**config.mk**
```make
export PLATFORM = ihp-sg13g2
export DESIGN_NAME = fetch_group_tx
export DESIGN_NICKNAME = d
export VERILOG_FILES = /design/src/rtl/fetch_group_tx.sv
export SDC_FILE = /design/constraint.sdc
export NUM_CORES = 1
export LEC_CHECK = 0
export ABC_AREA = 1
export BUFFER_PORTS_ARGS = -buffer_cell sg13g2_buf_2
export CAP_MARGIN = 5
export CORE_MARGIN = 24
export CORE_UTILIZATION = 40
export DETAILED_ROUTE_END_ITERATION = 8
export GPL_ROUTABILITY_DRIVEN = 0
export MAX_ROUTING_LAYER = Metal4
export RECOVER_POWER = 100
export SLEW_MARGIN = 20
export SYNTH_ARGS = -nofsm -noshare
export SYNTH_HDL_FRONTEND = slang
export SYNTH_SLANG_ARGS = --single-unit
```
**constraint.sdc**
```tcl
create_clock -name clk_i -period 7.1 [get_ports clk_i]
set_clock_uncertainty 0.1 [all_clocks]
set_input_delay 1.42 -clock clk_i [delete_from_list [all_inputs] [get_ports clk_i]]
set_output_delay 1.42 -clock clk_i [all_outputs]
set_load 0.01 [all_outputs]
```
**src/rtl/fetch_group_tx.sv**
```systemverilog
// rtl/fetch_group_tx.sv - fetch-group transmitter: slot masks, predicted next-PCs, group FIFO toward the instruction buffer
package config_pkg;
    typedef struct packed {
        int unsigned INSTR_PER_FETCH;
        int unsigned ILEN;
        int unsigned PLEN;
    } cfg_t;

    localparam cfg_t EmptyCfg = '{INSTR_PER_FETCH: 4, ILEN: 32, PLEN: 32};
endpackage

module fetch_group_tx #(
    parameter config_pkg::cfg_t Cfg      = config_pkg::EmptyCfg,
    parameter int unsigned      FQ_DEPTH = 4
) (
    input  logic                                           clk_i,
    input  logic                                           rst_i,
    input  logic                                           resp_valid_i,
    output logic                                           resp_ready_o,
    input  logic [Cfg.INSTR_PER_FETCH*Cfg.ILEN-1:0]        resp_instrs_i,
    input  logic [Cfg.PLEN-1:0]                            resp_pc_i,
    input  logic                                           resp_pred_taken_i,
    input  logic [$clog2(Cfg.INSTR_PER_FETCH)-1:0]         resp_pred_slot_i,
    input  logic [Cfg.PLEN-1:0]                            resp_pred_target_i,
    output logic                                           fe_valid_o,
    input  logic                                           fe_ready_i,
    output logic [Cfg.INSTR_PER_FETCH*Cfg.ILEN-1:0]        fe_instrs_o,
    output logic [Cfg.PLEN-1:0]                            fe_pc_o,
    output logic [Cfg.INSTR_PER_FETCH-1:0]                 fe_slot_valid_o,
    output logic [Cfg.INSTR_PER_FETCH*Cfg.PLEN-1:0]        fe_pred_npc_o,
    input  logic                                           flush_i
);
    localparam int unsigned W    = Cfg.INSTR_PER_FETCH;
    localparam int unsigned ILEN = Cfg.ILEN;
    localparam int unsigned PLEN = Cfg.PLEN;
    localparam int unsigned IB   = ILEN / 8;
    localparam int unsigned GB   = $clog2(W * IB);
    localparam int unsigned IBB  = $clog2(IB);
    localparam int unsigned SW   = $clog2(W);
    localparam int unsigned PW   = $clog2(FQ_DEPTH);
    localparam int unsigned CW   = $clog2(FQ_DEPTH + 1);

    if (FQ_DEPTH < 2 || (FQ_DEPTH & (FQ_DEPTH - 1)) != 0) begin : g_bad_depth
        $fatal(1, "fetch_group_tx: FQ_DEPTH must be a power of two >= 2");
    end

    logic [PLEN-1:0]     base;
    logic [SW-1:0]       off;
    logic                tk;
    logic [W-1:0]        slot_valid;
    logic [W*PLEN-1:0]   pred_npc;
    logic                unused_pc_lsb;

    assign base          = {resp_pc_i[PLEN-1:GB], {GB{1'b0}}};
    assign off           = resp_pc_i[GB-1:IBB];
    assign unused_pc_lsb = ^resp_pc_i[IBB-1:0];
    // A prediction on a slot before the entry point cannot be the branch we jump through.
    assign tk            = resp_pred_taken_i && (resp_pred_slot_i >= off);

    always_comb begin
        slot_valid = '0;
        pred_npc   = '0;
        for (int i = 0; i < int'(W); i++) begin
            slot_valid[i] = (SW'(i) >= off) && (!tk || SW'(i) <= resp_pred_slot_i);
            if (tk && SW'(i) == resp_pred_slot_i) begin
                pred_npc[i*PLEN +: PLEN] = resp_pred_target_i;
            end else begin
                pred_npc[i*PLEN +: PLEN] = base + PLEN'((i + 1) * int'(IB));
            end
        end
    end

    logic [W*ILEN-1:0] fq_instrs     [FQ_DEPTH];
    logic [PLEN-1:0]   fq_pc         [FQ_DEPTH];
    logic [W-1:0]      fq_slot_valid [FQ_DEPTH];
    logic [W*PLEN-1:0] fq_pred_npc   [FQ_DEPTH];

    logic [PW-1:0] wr_ptr;
    logic [PW-1:0] rd_ptr;
    logic [CW-1:0] count;
    logic          push;
    logic          pop;

    // No pass-through when full keeps fe_ready_i off the resp_ready_o path.
    assign resp_ready_o = !flush_i && (count < CW'(FQ_DEPTH));
    assign fe_valid_o   = !flush_i && (count != '0);
    assign push         = resp_valid_i && resp_ready_o;
    assign pop          = fe_valid_o && fe_ready_i;

    always_ff @(posedge clk_i) begin
        if (rst_i || flush_i) begin
            wr_ptr <= '0;
            rd_ptr <= '0;
            count  <= '0;
        end else begin
            if (push) begin
                wr_ptr <= wr_ptr + 1'b1;
            end
            if (pop) begin
                rd_ptr <= rd_ptr + 1'b1;
            end
            case ({push, pop})
                2'b10:   count <= count + 1'b1;
                2'b01:   count <= count - 1'b1;
                default: count <= count;
            endcase
        end
    end

    always_ff @(posedge clk_i) begin
        if (push) begin
            fq_instrs[wr_ptr]     <= resp_instrs_i;
            fq_pc[wr_ptr]         <= base;
            fq_slot_valid[wr_ptr] <= slot_valid;
            fq_pred_npc[wr_ptr]   <= pred_npc;
        end
    end

    assign fe_instrs_o     = fq_instrs[rd_ptr];
    assign fe_pc_o         = fq_pc[rd_ptr];
    assign fe_slot_valid_o = fq_slot_valid[rd_ptr];
    assign fe_pred_npc_o   = fq_pred_npc[rd_ptr];
endmodule

```
**ihp-sg13g2_excerpts/config.mk**
```make
# Excerpt of ihp-sg13g2/config.mk
# A value set with ?= is a default, which the design's own settings replace.
export DONT_USE_CELLS += \
sg13g2_lgcp_1 \
sg13g2_sighold \
sg13g2_slgcp_1 \
sg13g2_dfrbp_2
export MIN_ROUTING_LAYER    ?= Metal2
export MAX_ROUTING_LAYER    ?= Metal5
```
**ihp-sg13g2_excerpts/tech.lef**
```lef
# Excerpt of ihp-sg13g2/lef/sg13g2_tech.lef
LAYER Metal1
  TYPE ROUTING ;
  DIRECTION HORIZONTAL ;
  PITCH 0.42 ;
  WIDTH 0.16 ;
END Metal1
LAYER Metal2
  TYPE ROUTING ;
  DIRECTION VERTICAL ;
  PITCH 0.48 ;
  WIDTH 0.20 ;
END Metal2
LAYER Metal3
  TYPE ROUTING ;
  DIRECTION HORIZONTAL ;
  PITCH 0.42 ;
  WIDTH 0.20 ;
END Metal3
LAYER Metal4
  TYPE ROUTING ;
  DIRECTION VERTICAL ;
  PITCH 0.48 ;
  WIDTH 0.20 ;
END Metal4
LAYER Metal5
  TYPE ROUTING ;
  DIRECTION HORIZONTAL ;
  PITCH 0.42 ;
  WIDTH 0.20 ;
END Metal5
# Excerpt of ihp-sg13g2/lef/sg13g2_stdcell.lef
SITE CoreSite
  CLASS CORE ;
  SIZE 0.48 BY 3.78 ;
END CoreSite
```
**ihp-sg13g2_excerpts/setRC.tcl**
```tcl
# Excerpt of ihp-sg13g2/setRC.tcl
# Resistance in kohm and capacitance in pF, per um of wire. Final timing uses extracted values instead.
set_layer_rc -layer Metal2 -resistance 2.53519E-03 -capacitance 1.69121E-04
set_layer_rc -layer Metal3 -resistance 1.54329E-03 -capacitance 1.82832E-04
set_layer_rc -layer Metal4 -resistance 6.31424E-04 -capacitance 1.66454E-04
set_layer_rc -layer Metal5 -resistance 6.84051E-04 -capacitance 8.57431E-05
set_wire_rc -signal -resistance 2.07259E-03 -capacitance 1.73072E-04
set_wire_rc -clock -resistance 2.48603E-03 -capacitance 1.44812E-04
```
**ihp-sg13g2_excerpts/cells.lib**
```liberty
/* An excerpt, not the whole library; the values are those that the flow read. It holds, for a
   selection of cell families, the type with the most total area after synthesis. Some cells of the
   worst setup path after synthesis are included. Some of that path's arcs have their delay table,
   in full. The other tables are samples, cut to their first index points. Other cells, attributes
   and tables are omitted. */
/* ihp-sg13g2/lib/sg13g2_stdcell_typ_1p20V_25C.lib */
library (sg13g2_stdcell_typ_1p20V_25C) {
  delay_model : table_lookup;
  capacitive_load_unit (1,pf);
  leakage_power_unit : "1pW";
  time_unit : "1ns";
  voltage_unit : "1V";
  nom_temperature : 25;
  nom_voltage : 1.2;
  operating_conditions (sg13g2_stdcell_typ_1p20V_25C) {
    process : 1;
    temperature : 25;
    voltage : 1.2;
  }
  power_lut_template (POWER_7x7ds1) {
    variable_1 : input_transition_time;
    variable_2 : total_output_net_capacitance;
  }
  lu_table_template (TIMING_DELAY_7x7ds1) {
    variable_1 : input_net_transition;
    variable_2 : total_output_net_capacitance;
  }
  power_lut_template (passive_POWER_7x1ds1) {
    variable_1 : input_transition_time;
  }
  cell (sg13g2_a21oi_1) {
    area : 9.072;
    cell_leakage_power : 114.477;
    pin (Y) {
      direction : "output";
      function : "!((A1*A2)+B1)";
    }
    pin (A1) {
      direction : "input";
      capacitance : 0.00301392;
      rise_capacitance : 0.00298592;
      fall_capacitance : 0.00304192;
    }
    pin (A2) {
      direction : "input";
      capacitance : 0.00304949;
      rise_capacitance : 0.00309582;
      fall_capacitance : 0.00300316;
    }
    pin (B1) {
      direction : "input";
      capacitance : 0.00287829;
      rise_capacitance : 0.0029488;
      fall_capacitance : 0.00280779;
    }
  }
  cell (sg13g2_buf_1) {
    area : 7.2576;
    cell_leakage_power : 110.317;
    pin (X) {
      direction : "output";
      function : "A";
    }
    pin (A) {
      direction : "input";
      capacitance : 0.00226339;
      rise_capacitance : 0.00229273;
      fall_capacitance : 0.00223405;
    }
  }
  cell (sg13g2_buf_4) {
    area : 14.5152;
    pin (X) {
      direction : "output";
      function : "A";
      timing () {
        related_pin : "A";
        timing_sense : positive_unate;
        timing_type : combinational;
        cell_rise (TIMING_DELAY_7x7ds1) {
          index_1 ("0.0186, 0.0966, 0.174, 0.3294, 0.6408, 1.263, 2.5074");
          index_2 ("0.001, 0.0936, 0.156, 0.2592, 0.432, 0.72, 1.2");
          values ( \
            "0.0708627, 0.146472, 0.190494, 0.262318, 0.382614, 0.582578, 0.915767", \
            "0.112562, 0.189354, 0.233147, 0.305124, 0.425221, 0.625319, 0.958699", \
            "0.142069, 0.221334, 0.264958, 0.336668, 0.456993, 0.657009, 0.989728", \
            "0.186016, 0.270647, 0.313167, 0.384914, 0.504516, 0.704125, 1.03711", \
            "0.250398, 0.343617, 0.387176, 0.458528, 0.576566, 0.774763, 1.10751", \
            "0.343592, 0.452729, 0.497676, 0.567669, 0.685707, 0.882699, 1.21466", \
            "0.476174, 0.609273, 0.659483, 0.731131, 0.84833, 1.04444, 1.3752" \
          );
        }
      }
    }
    pin (A) {
      direction : "input";
      capacitance : 0.00370215;
      rise_capacitance : 0.0038592;
      fall_capacitance : 0.00354511;
    }
  }
  cell (sg13g2_dfrbpq_1) {
    area : 48.9888;
    cell_leakage_power : 510.516;
    pin (Q) {
      direction : "output";
      function : "IQ";
    }
    pin (CLK) {
      direction : "input";
      capacitance : 0.00276968;
      rise_capacitance : 0.00296935;
      fall_capacitance : 0.00253673;
      internal_power () {
        rise_power (passive_POWER_7x1ds1) {
          index_1 ("0.0186, 0.0966");
          values ( \
            "0.0110468, 0.0106605" \
          );
        }
      }
    }
    pin (D) {
      direction : "input";
      capacitance : 0.00141962;
      rise_capacitance : 0.00140953;
      fall_capacitance : 0.00142972;
    }
    pin (RESET_B) {
      direction : "input";
      capacitance : 0.00508666;
      rise_capacitance : 0.00509659;
      fall_capacitance : 0.00507838;
    }
    ff (IQ,IQN) {
      clear : "RESET_B'";
      clocked_on : "CLK";
      next_state : "D";
    }
  }
  cell (sg13g2_nand2_1) {
    area : 7.2576;
    cell_leakage_power : 81.2456;
    pin (Y) {
      direction : "output";
      function : "!(A*B)";
      internal_power () {
        related_pin : "B";
        rise_power (POWER_7x7ds1) {
          index_1 ("0.0186, 0.0966");
          index_2 ("0.001, 0.0234, 0.039");
          values ( \
            "0.00191815, 0.00206323, 0.00203896", \
            "0.00176814, 0.00192937, 0.00193448" \
          );
        }
      }
    }
    pin (A) {
      direction : "input";
      capacitance : 0.00288593;
      rise_capacitance : 0.00292764;
      fall_capacitance : 0.00284422;
    }
    pin (B) {
      direction : "input";
      capacitance : 0.00297812;
      rise_capacitance : 0.00309603;
      fall_capacitance : 0.0028602;
    }
  }
  cell (sg13g2_nand3_1) {
    area : 9.072;
    pin (Y) {
      direction : "output";
      function : "!(A*B*C)";
      timing () {
        related_pin : "B";
        timing_sense : negative_unate;
        timing_type : combinational;
        cell_rise (TIMING_DELAY_7x7ds1) {
          index_1 ("0.0186, 0.0966, 0.174, 0.3294, 0.6408, 1.263, 2.5074");
          index_2 ("0.001, 0.0234, 0.039, 0.0648, 0.108, 0.18, 0.3");
          values ( \
            "0.0295372, 0.0930953, 0.136422, 0.208544, 0.327595, 0.527243, 0.85908", \
            "0.057047, 0.136423, 0.18092, 0.252667, 0.372284, 0.571684, 0.903882", \
            "0.0721303, 0.171405, 0.220565, 0.294749, 0.414805, 0.614123, 0.946171", \
            "0.0919035, 0.226326, 0.287454, 0.373062, 0.500542, 0.702267, 1.03455", \
            "0.116275, 0.306293, 0.388494, 0.499949, 0.652717, 0.873069, 1.21365", \
            "0.142293, 0.409546, 0.527117, 0.676919, 0.880621, 1.15463, 1.53984", \
            "0.164137, 0.535143, 0.703779, 0.922972, 1.20536, 1.57533, 2.06682" \
          );
        }
      }
    }
    pin (A) {
      direction : "input";
      capacitance : 0.00287977;
      rise_capacitance : 0.00291574;
      fall_capacitance : 0.0028438;
    }
    pin (B) {
      direction : "input";
      capacitance : 0.00300949;
      rise_capacitance : 0.00311491;
      fall_capacitance : 0.00290407;
    }
    pin (C) {
      direction : "input";
      capacitance : 0.00297917;
      rise_capacitance : 0.00310025;
      fall_capacitance : 0.00285809;
    }
  }
  cell (sg13g2_nor3_2) {
    area : 16.3296;
    pin (Y) {
      direction : "output";
      function : "!(A+B+C)";
      timing () {
        related_pin : "A";
        timing_sense : negative_unate;
        timing_type : combinational;
        cell_rise (TIMING_DELAY_7x7ds1) {
          index_1 ("0.0186, 0.0966, 0.174, 0.3294, 0.6408, 1.263, 2.5074");
          index_2 ("0.001, 0.0468, 0.078, 0.1296, 0.216, 0.36, 0.6");
          values ( \
            "0.0698204, 0.274513, 0.411829, 0.638429, 1.01783, 1.65016, 2.70379", \
            "0.0948904, 0.301871, 0.439684, 0.66699, 1.04692, 1.67923, 2.73304", \
            "0.109775, 0.323608, 0.461461, 0.688967, 1.06903, 1.70201, 2.75691", \
            "0.128533, 0.362803, 0.502901, 0.731004, 1.11134, 1.74478, 2.79978", \
            "0.149125, 0.428172, 0.57874, 0.814054, 1.19694, 1.83053, 2.88534", \
            "0.168562, 0.527175, 0.698296, 0.957682, 1.35908, 2.00138, 3.05584", \
            "0.199321, 0.666973, 0.881741, 1.18385, 1.63132, 2.31513, 3.39595" \
          );
        }
      }
    }
    pin (A) {
      direction : "input";
      capacitance : 0.00575969;
      rise_capacitance : 0.00569391;
      fall_capacitance : 0.00582547;
    }
    pin (B) {
      direction : "input";
      capacitance : 0.0057518;
      rise_capacitance : 0.00575015;
      fall_capacitance : 0.00575344;
    }
    pin (C) {
      direction : "input";
      capacitance : 0.00557185;
      rise_capacitance : 0.00574315;
      fall_capacitance : 0.00540054;
    }
  }
  cell (sg13g2_o21ai_1) {
    area : 9.072;
    cell_leakage_power : 126.64;
    pin (Y) {
      direction : "output";
      function : "!((A1+A2)*B1)";
    }
    pin (A1) {
      direction : "input";
      capacitance : 0.00337155;
      rise_capacitance : 0.00346418;
      fall_capacitance : 0.00327892;
    }
    pin (A2) {
      direction : "input";
      capacitance : 0.0033406;
      rise_capacitance : 0.00352754;
      fall_capacitance : 0.00315366;
    }
    pin (B1) {
      direction : "input";
      capacitance : 0.00320963;
      rise_capacitance : 0.00329962;
      fall_capacitance : 0.00311964;
    }
  }
}
```
=== The excerpt's cells in the synthesized netlist ===
{| class="wikitable"
|+ Cells by type
! cell !! count !! area (um^2)
|-
| dfrbpq_1 || 1161 || 56876.0
|-
| nand2_1 || 1337 || 9703.4
|-
| a21oi_1 || 1058 || 9598.2
|-
| o21ai_1 || 722 || 6550.0
|-
| buf_1 || 601 || 4361.8
|-
| nand3_1 || 14 || 127.0
|-
| buf_4 || 7 || 101.6
|-
| nor3_2 || 5 || 81.6
|-
| other types (25) || 1135 || 9848.3
|-
| total || 6040 || 97247.9
|}

=== Cell delays on the worst setup path before layout ===
Ideal clock, no wire load.

* Kind: input port to flip-flop
* Input arrival: 1.4200 ns

{| class="wikitable"
|+ Arc by arc
! cell !! pins !! edges !! input slew (ns) !! load capacitance (pF) !! cell delay (ns) !! output arrival (ns)
|-
| buf_4 || A->X || rise->rise || 0.0000 || 0.0214 || 0.0775 || 1.4975
|-
| inv_4 || A->Y || rise->fall || 0.0378 || 0.0218 || 0.0343 || 1.5318
|-
| nor3_2 || A->Y || fall->rise || 0.0259 || 0.0171 || 0.1442 || 1.6760
|-
| nand4_1 || A->Y || rise->fall || 0.1440 || 0.0036 || 0.1168 || 1.7928
|-
| buf_4 || A->X || fall->fall || 0.0958 || 0.0162 || 0.1101 || 1.9029
|-
| nor3_2 || C->Y || fall->rise || 0.0299 || 0.0088 || 0.0852 || 1.9881
|-
| nand4_1 || A->Y || rise->fall || 0.0927 || 0.0036 || 0.1031 || 2.0912
|-
| buf_4 || A->X || fall->fall || 0.0874 || 0.0136 || 0.1043 || 2.1955
|-
| nor3_2 || C->Y || fall->rise || 0.0279 || 0.0118 || 0.0982 || 2.2937
|-
| nand4_1 || A->Y || rise->fall || 0.1106 || 0.0082 || 0.1477 || 2.4414
|-
| nor3_2 || C->Y || fall->rise || 0.1366 || 0.0138 || 0.1391 || 2.5805
|-
| nand4_1 || A->Y || rise->fall || 0.1364 || 0.0082 || 0.1554 || 2.7360
|-
| nor3_2 || C->Y || fall->rise || 0.1405 || 0.0140 || 0.1410 || 2.8770
|-
| nand3_1 || A->Y || rise->fall || 0.1380 || 0.0029 || 0.0915 || 2.9684
|-
| nand3_1 || B->Y || fall->rise || 0.0694 || 0.0039 || 0.0569 || 3.0253
|-
| buf_4 || A->X || rise->rise || 0.0425 || 0.0117 || 0.0924 || 3.1177
|-
| nand3_1 || A->Y || rise->fall || 0.0302 || 0.0055 || 0.0754 || 3.1932
|-
| nand2_2 || A->Y || fall->rise || 0.0721 || 0.0014 || 0.0339 || 3.2271
|}

* Arrival: 3.2271 ns
* Data required time: 6.8825 ns
* Setup slack: 3.6554 ns

==> flow_summary.ini <==
[status]
status = finished, violations left
violations = fanout limit

[global_routing]
grt_first_pass_wirelength_um = 343000
grt_usage_pct = 13.7
antenna_found_initial = 0
grt_start_max_net_pins = 17
grt_overflow = 0
grt_pass1_vias = 46800

[job]
max-cap-violations = 0

[floorplanning]
design.die.area_um2 = 293000
core_um2 = 240000
pin_count = 494
tap-cell-count = 0
die_w_um = 541
die_height_um = 541
row_count = 129
start_util_pct = 40.5

[clock_tree]
cts_tree = built
cts_buffers = 195
root_buffer = buf_16
cts_htree_levels = 5
clock_sinks = 1161
cts_resized = 0
cts.clk_slew.worst_paths_ps = 30
clkLatencyLatePin_ps = 430
cts.hold.buffers_added = 0
cts_setup_buffers = 0
cts_buffer_depth = 4

[power_and_ir_drop]
p_leak_nw = 8200
power.density_nw_per_um2 = 148
irDropWorstVdd_v = 0.00645

[finish]
multi_input_area_um2 = 34400
layout-drive-gt1-share_pct = 5.21
seq_area_um2 = 56900
diodes = 0
finish.net_count = 8149
syn2layout_area_growth_pct = 22.7
finalInstanceArea_um2 = 119000
finish.utilization_pct = 49.6
fillers = 13900

[worst_setup_path]
r2r-end = fq_pred_npc[1][78]$_DFFE_PP_
critPathMaxStageDelay_ps = 380
critPathCaptureType = register
cp.arrival_ps = 5020
r2r_setup_slack_ps = 4200
setup.worst_path.class = input pin to register
rr_startpoint = count[2]$_SDFFE_PP0P_
required_ps = 7310
crit_end = fq_pred_npc[3][127]$_DFFE_PP_
crit_top_cell = nor3_1
path_max_fanout = 6
startpoint = resp_pc_i[4]
crit_chain = buf_1, nand2_1, nor3_1, nand4_1, nor3_1, nand4_1, nor3_1, nand4_1, nor3_1, nand4_1, nor3_1, nand2_1, nand2_1, nand3_1, nand3_1, nand2_2
cp_slowest_cell = nand4_1
r2r_cells = 14
startpoint_type = input pin

[timing]
setup_tns_ps = 0
slew_viol_final = 0
fmax_mhz = 208
drv_fanout = 1
finalSetupViolations = 0
fin_hold_ws_ps = 186
grt_setup_unrepaired = no
tightest_slew_ps = 585
period_share_pct = 67.8
timing.slew.headroom_pct = 76.7
post-route-min-period_ps = 4810
hold_viol = 0
setup_slack_ps = 2290

[synthesis]
syn_area_um2 = 97300
synth.area.top_cells = dfrbpq_1 58%, nand2_1 10%, a21oi_1 9.9%, o21ai_1 6.7%, buf_1 4.5%
synth-seq-cells = 1161
seq_area_frac_synth_pct = 58.5
netlist_instances = 6040
synth_cell_types = 33
postSynthAreaPerCell_um2 = 16.1
ys_warn_count = 1
synth_top_area_share_pct = 58.5
synth_area_leader_cell = dfrbpq_1

[routing]
initialDrtViolationCount = 2449
vias = 45700
ant_nets = 0
post_drt_wl_per_cell_um = 29.0
via_per_inst = 5.74
drc_errors = 0
drt_wl_total_um = 231000
first_pass_iters = 5

[placed_design]
placed_area_um2 = 110000
place_hpwl_um = 184000
portBuffers = 487
pre_cts_ws_ps = 2820

[hold_path]
hp-class = register to register
==> per-layer routing <==
| layer | global-route usage [%] | vias up | wire, µm |
|---|---|---|---|
| Metal1 | - | 23800 | - |
| Metal2 | 22.7 | 21000 | 113000 |
| Metal3 | 17.3 | 996 | 110000 |
| Metal4 | 0.193 | 0 | 7600 |
| Metal5 | - | - | 0 |
==> flip-flops by register name (all words and copies together) (netlist names), named ones only <==
register and flops:
fq_instrs 512, fq_slot_valid 16, fq_pred_npc 512, fq_pc 112, count 3, rd_ptr 2
wr_ptr 2
==> power by group <==
| group | switching, mW | total [mW] | internal, mW |
|---|---|---|---|
| combinational | 0.789 | 1.21 | 0.418 |
| clock | 2.10 | 6.41 | 4.30 |
| sequential | 0.237 | 9.99 | 9.75 |
==> cell usage in the layout (no fill, tap or decap), drive strengths merged, types with 3 or more instances in the layout <==
| master | n |
|---|---|
| o21ai | 722 |
| xnor2 | 6 |
| tiehi | 1161 |
| a22oi | 296 |
| dfrbpq | 1161 |
| mux2 | 56 |
| and2 | 3 |
| buf | 1384 |
| nand3 | 14 |
| a21oi | 1060 |
| and3 | 3 |
| tielo | 4 |
| nor2 | 508 |
| nand2 | 1344 |
| nor3 | 16 |
| inv | 213 |
| nor2b | 3 |
| nand4 | 4 |
==> worst min-delay path by stage <==
| stage | from | end | slack [ps] | depth (start not counted) |
|---|---|---|---|---|
| finish | fq_instrs[0][126]$_DFFE_PP_ | fq_instrs[0][126]$_DFFE_PP_ | 190 | 2 |
| global route | fq_instrs[0][100]$_DFFE_PP_ | fq_instrs[0][100]$_DFFE_PP_ | 200 | 2 |
| CTS | fq_instrs[2][117]$_DFFE_PP_ | fq_instrs[2][117]$_DFFE_PP_ | 190 | 2 |
| detailed placement | fq_pc[0][4]$_DFFE_PP_ | fq_pc[0][4]$_DFFE_PP_ | 180 | 2 |
| global placement | fq_instrs[2][87]$_DFFE_PP_ | fq_instrs[2][87]$_DFFE_PP_ | 180 | 2 |
| floorplan | fq_instrs[0][0]$_DFFE_PP_ | fq_instrs[0][0]$_DFFE_PP_ | 170 | 2 |
==> cell usage after synthesis, drive strengths merged <==
library cell and count:
nand3 14, o21ai 722, a22oi 296, a21oi 1060
tiehi 1, nand2b 1, a21o 1, nor2 508
xnor2 6, nand4 4, inv 212, mux2 56
dfrbpq 1161, and2 3, or2 1, xor2 1
and3 3, buf 625, a221oi 1, nor2b 3
tielo 1, nand2 1344, nor3 16
==> critical path: cells and delay by family <==
kind / cells / cell delay, ps
buffers and inverters: 1 / 170
and+or+nand+nor: 15 / 3440
==> stage by stage <==
stage	power (mW)	std cells
2_1_floorplan	10.7	7203
3_3_place_gp	11.3	7752
3_5_place_dp	11.3	7752
4_1_cts	17.7	7963
5_1_grt	18.1	7963
6_report	17.6	7963
==> cell type report <==
| cell class | count | area share, % |
|---|---|---|
| Timing Repair Buffer | 1174 | 7.44 |
| Sequential cell | 1161 | 47.7 |
| Clock inverter | 1 | 0.00456 |
| Multi-Input combinational cell | 4040 | 28.8 |
| Clock buffer | 210 | 7.98 |
| Tie cell | 1165 | 7.09 |
| Inverter | 212 | 0.988 |
==> logic make-up (layout without fill, tap and decap cells) <==
| logic type | count (synthesis) | in the layout | share of synthesized area (%) |
|---|---|---|---|
| other cells | 2 | 1165 | 0.0149 |
| buf+inv | 837 | 1597 | 6.06 |
| xor+xnor | 7 | 7 | 0.104 |
| mux | 56 | 56 | 1.04 |
| simple gates | 1897 | 1897 | 14.3 |
| flops | 1161 | 1161 | 58.5 |
| compound gates | 2080 | 2080 | 20.0 |
Note: power is estimated with default switching activity, not from simulation.
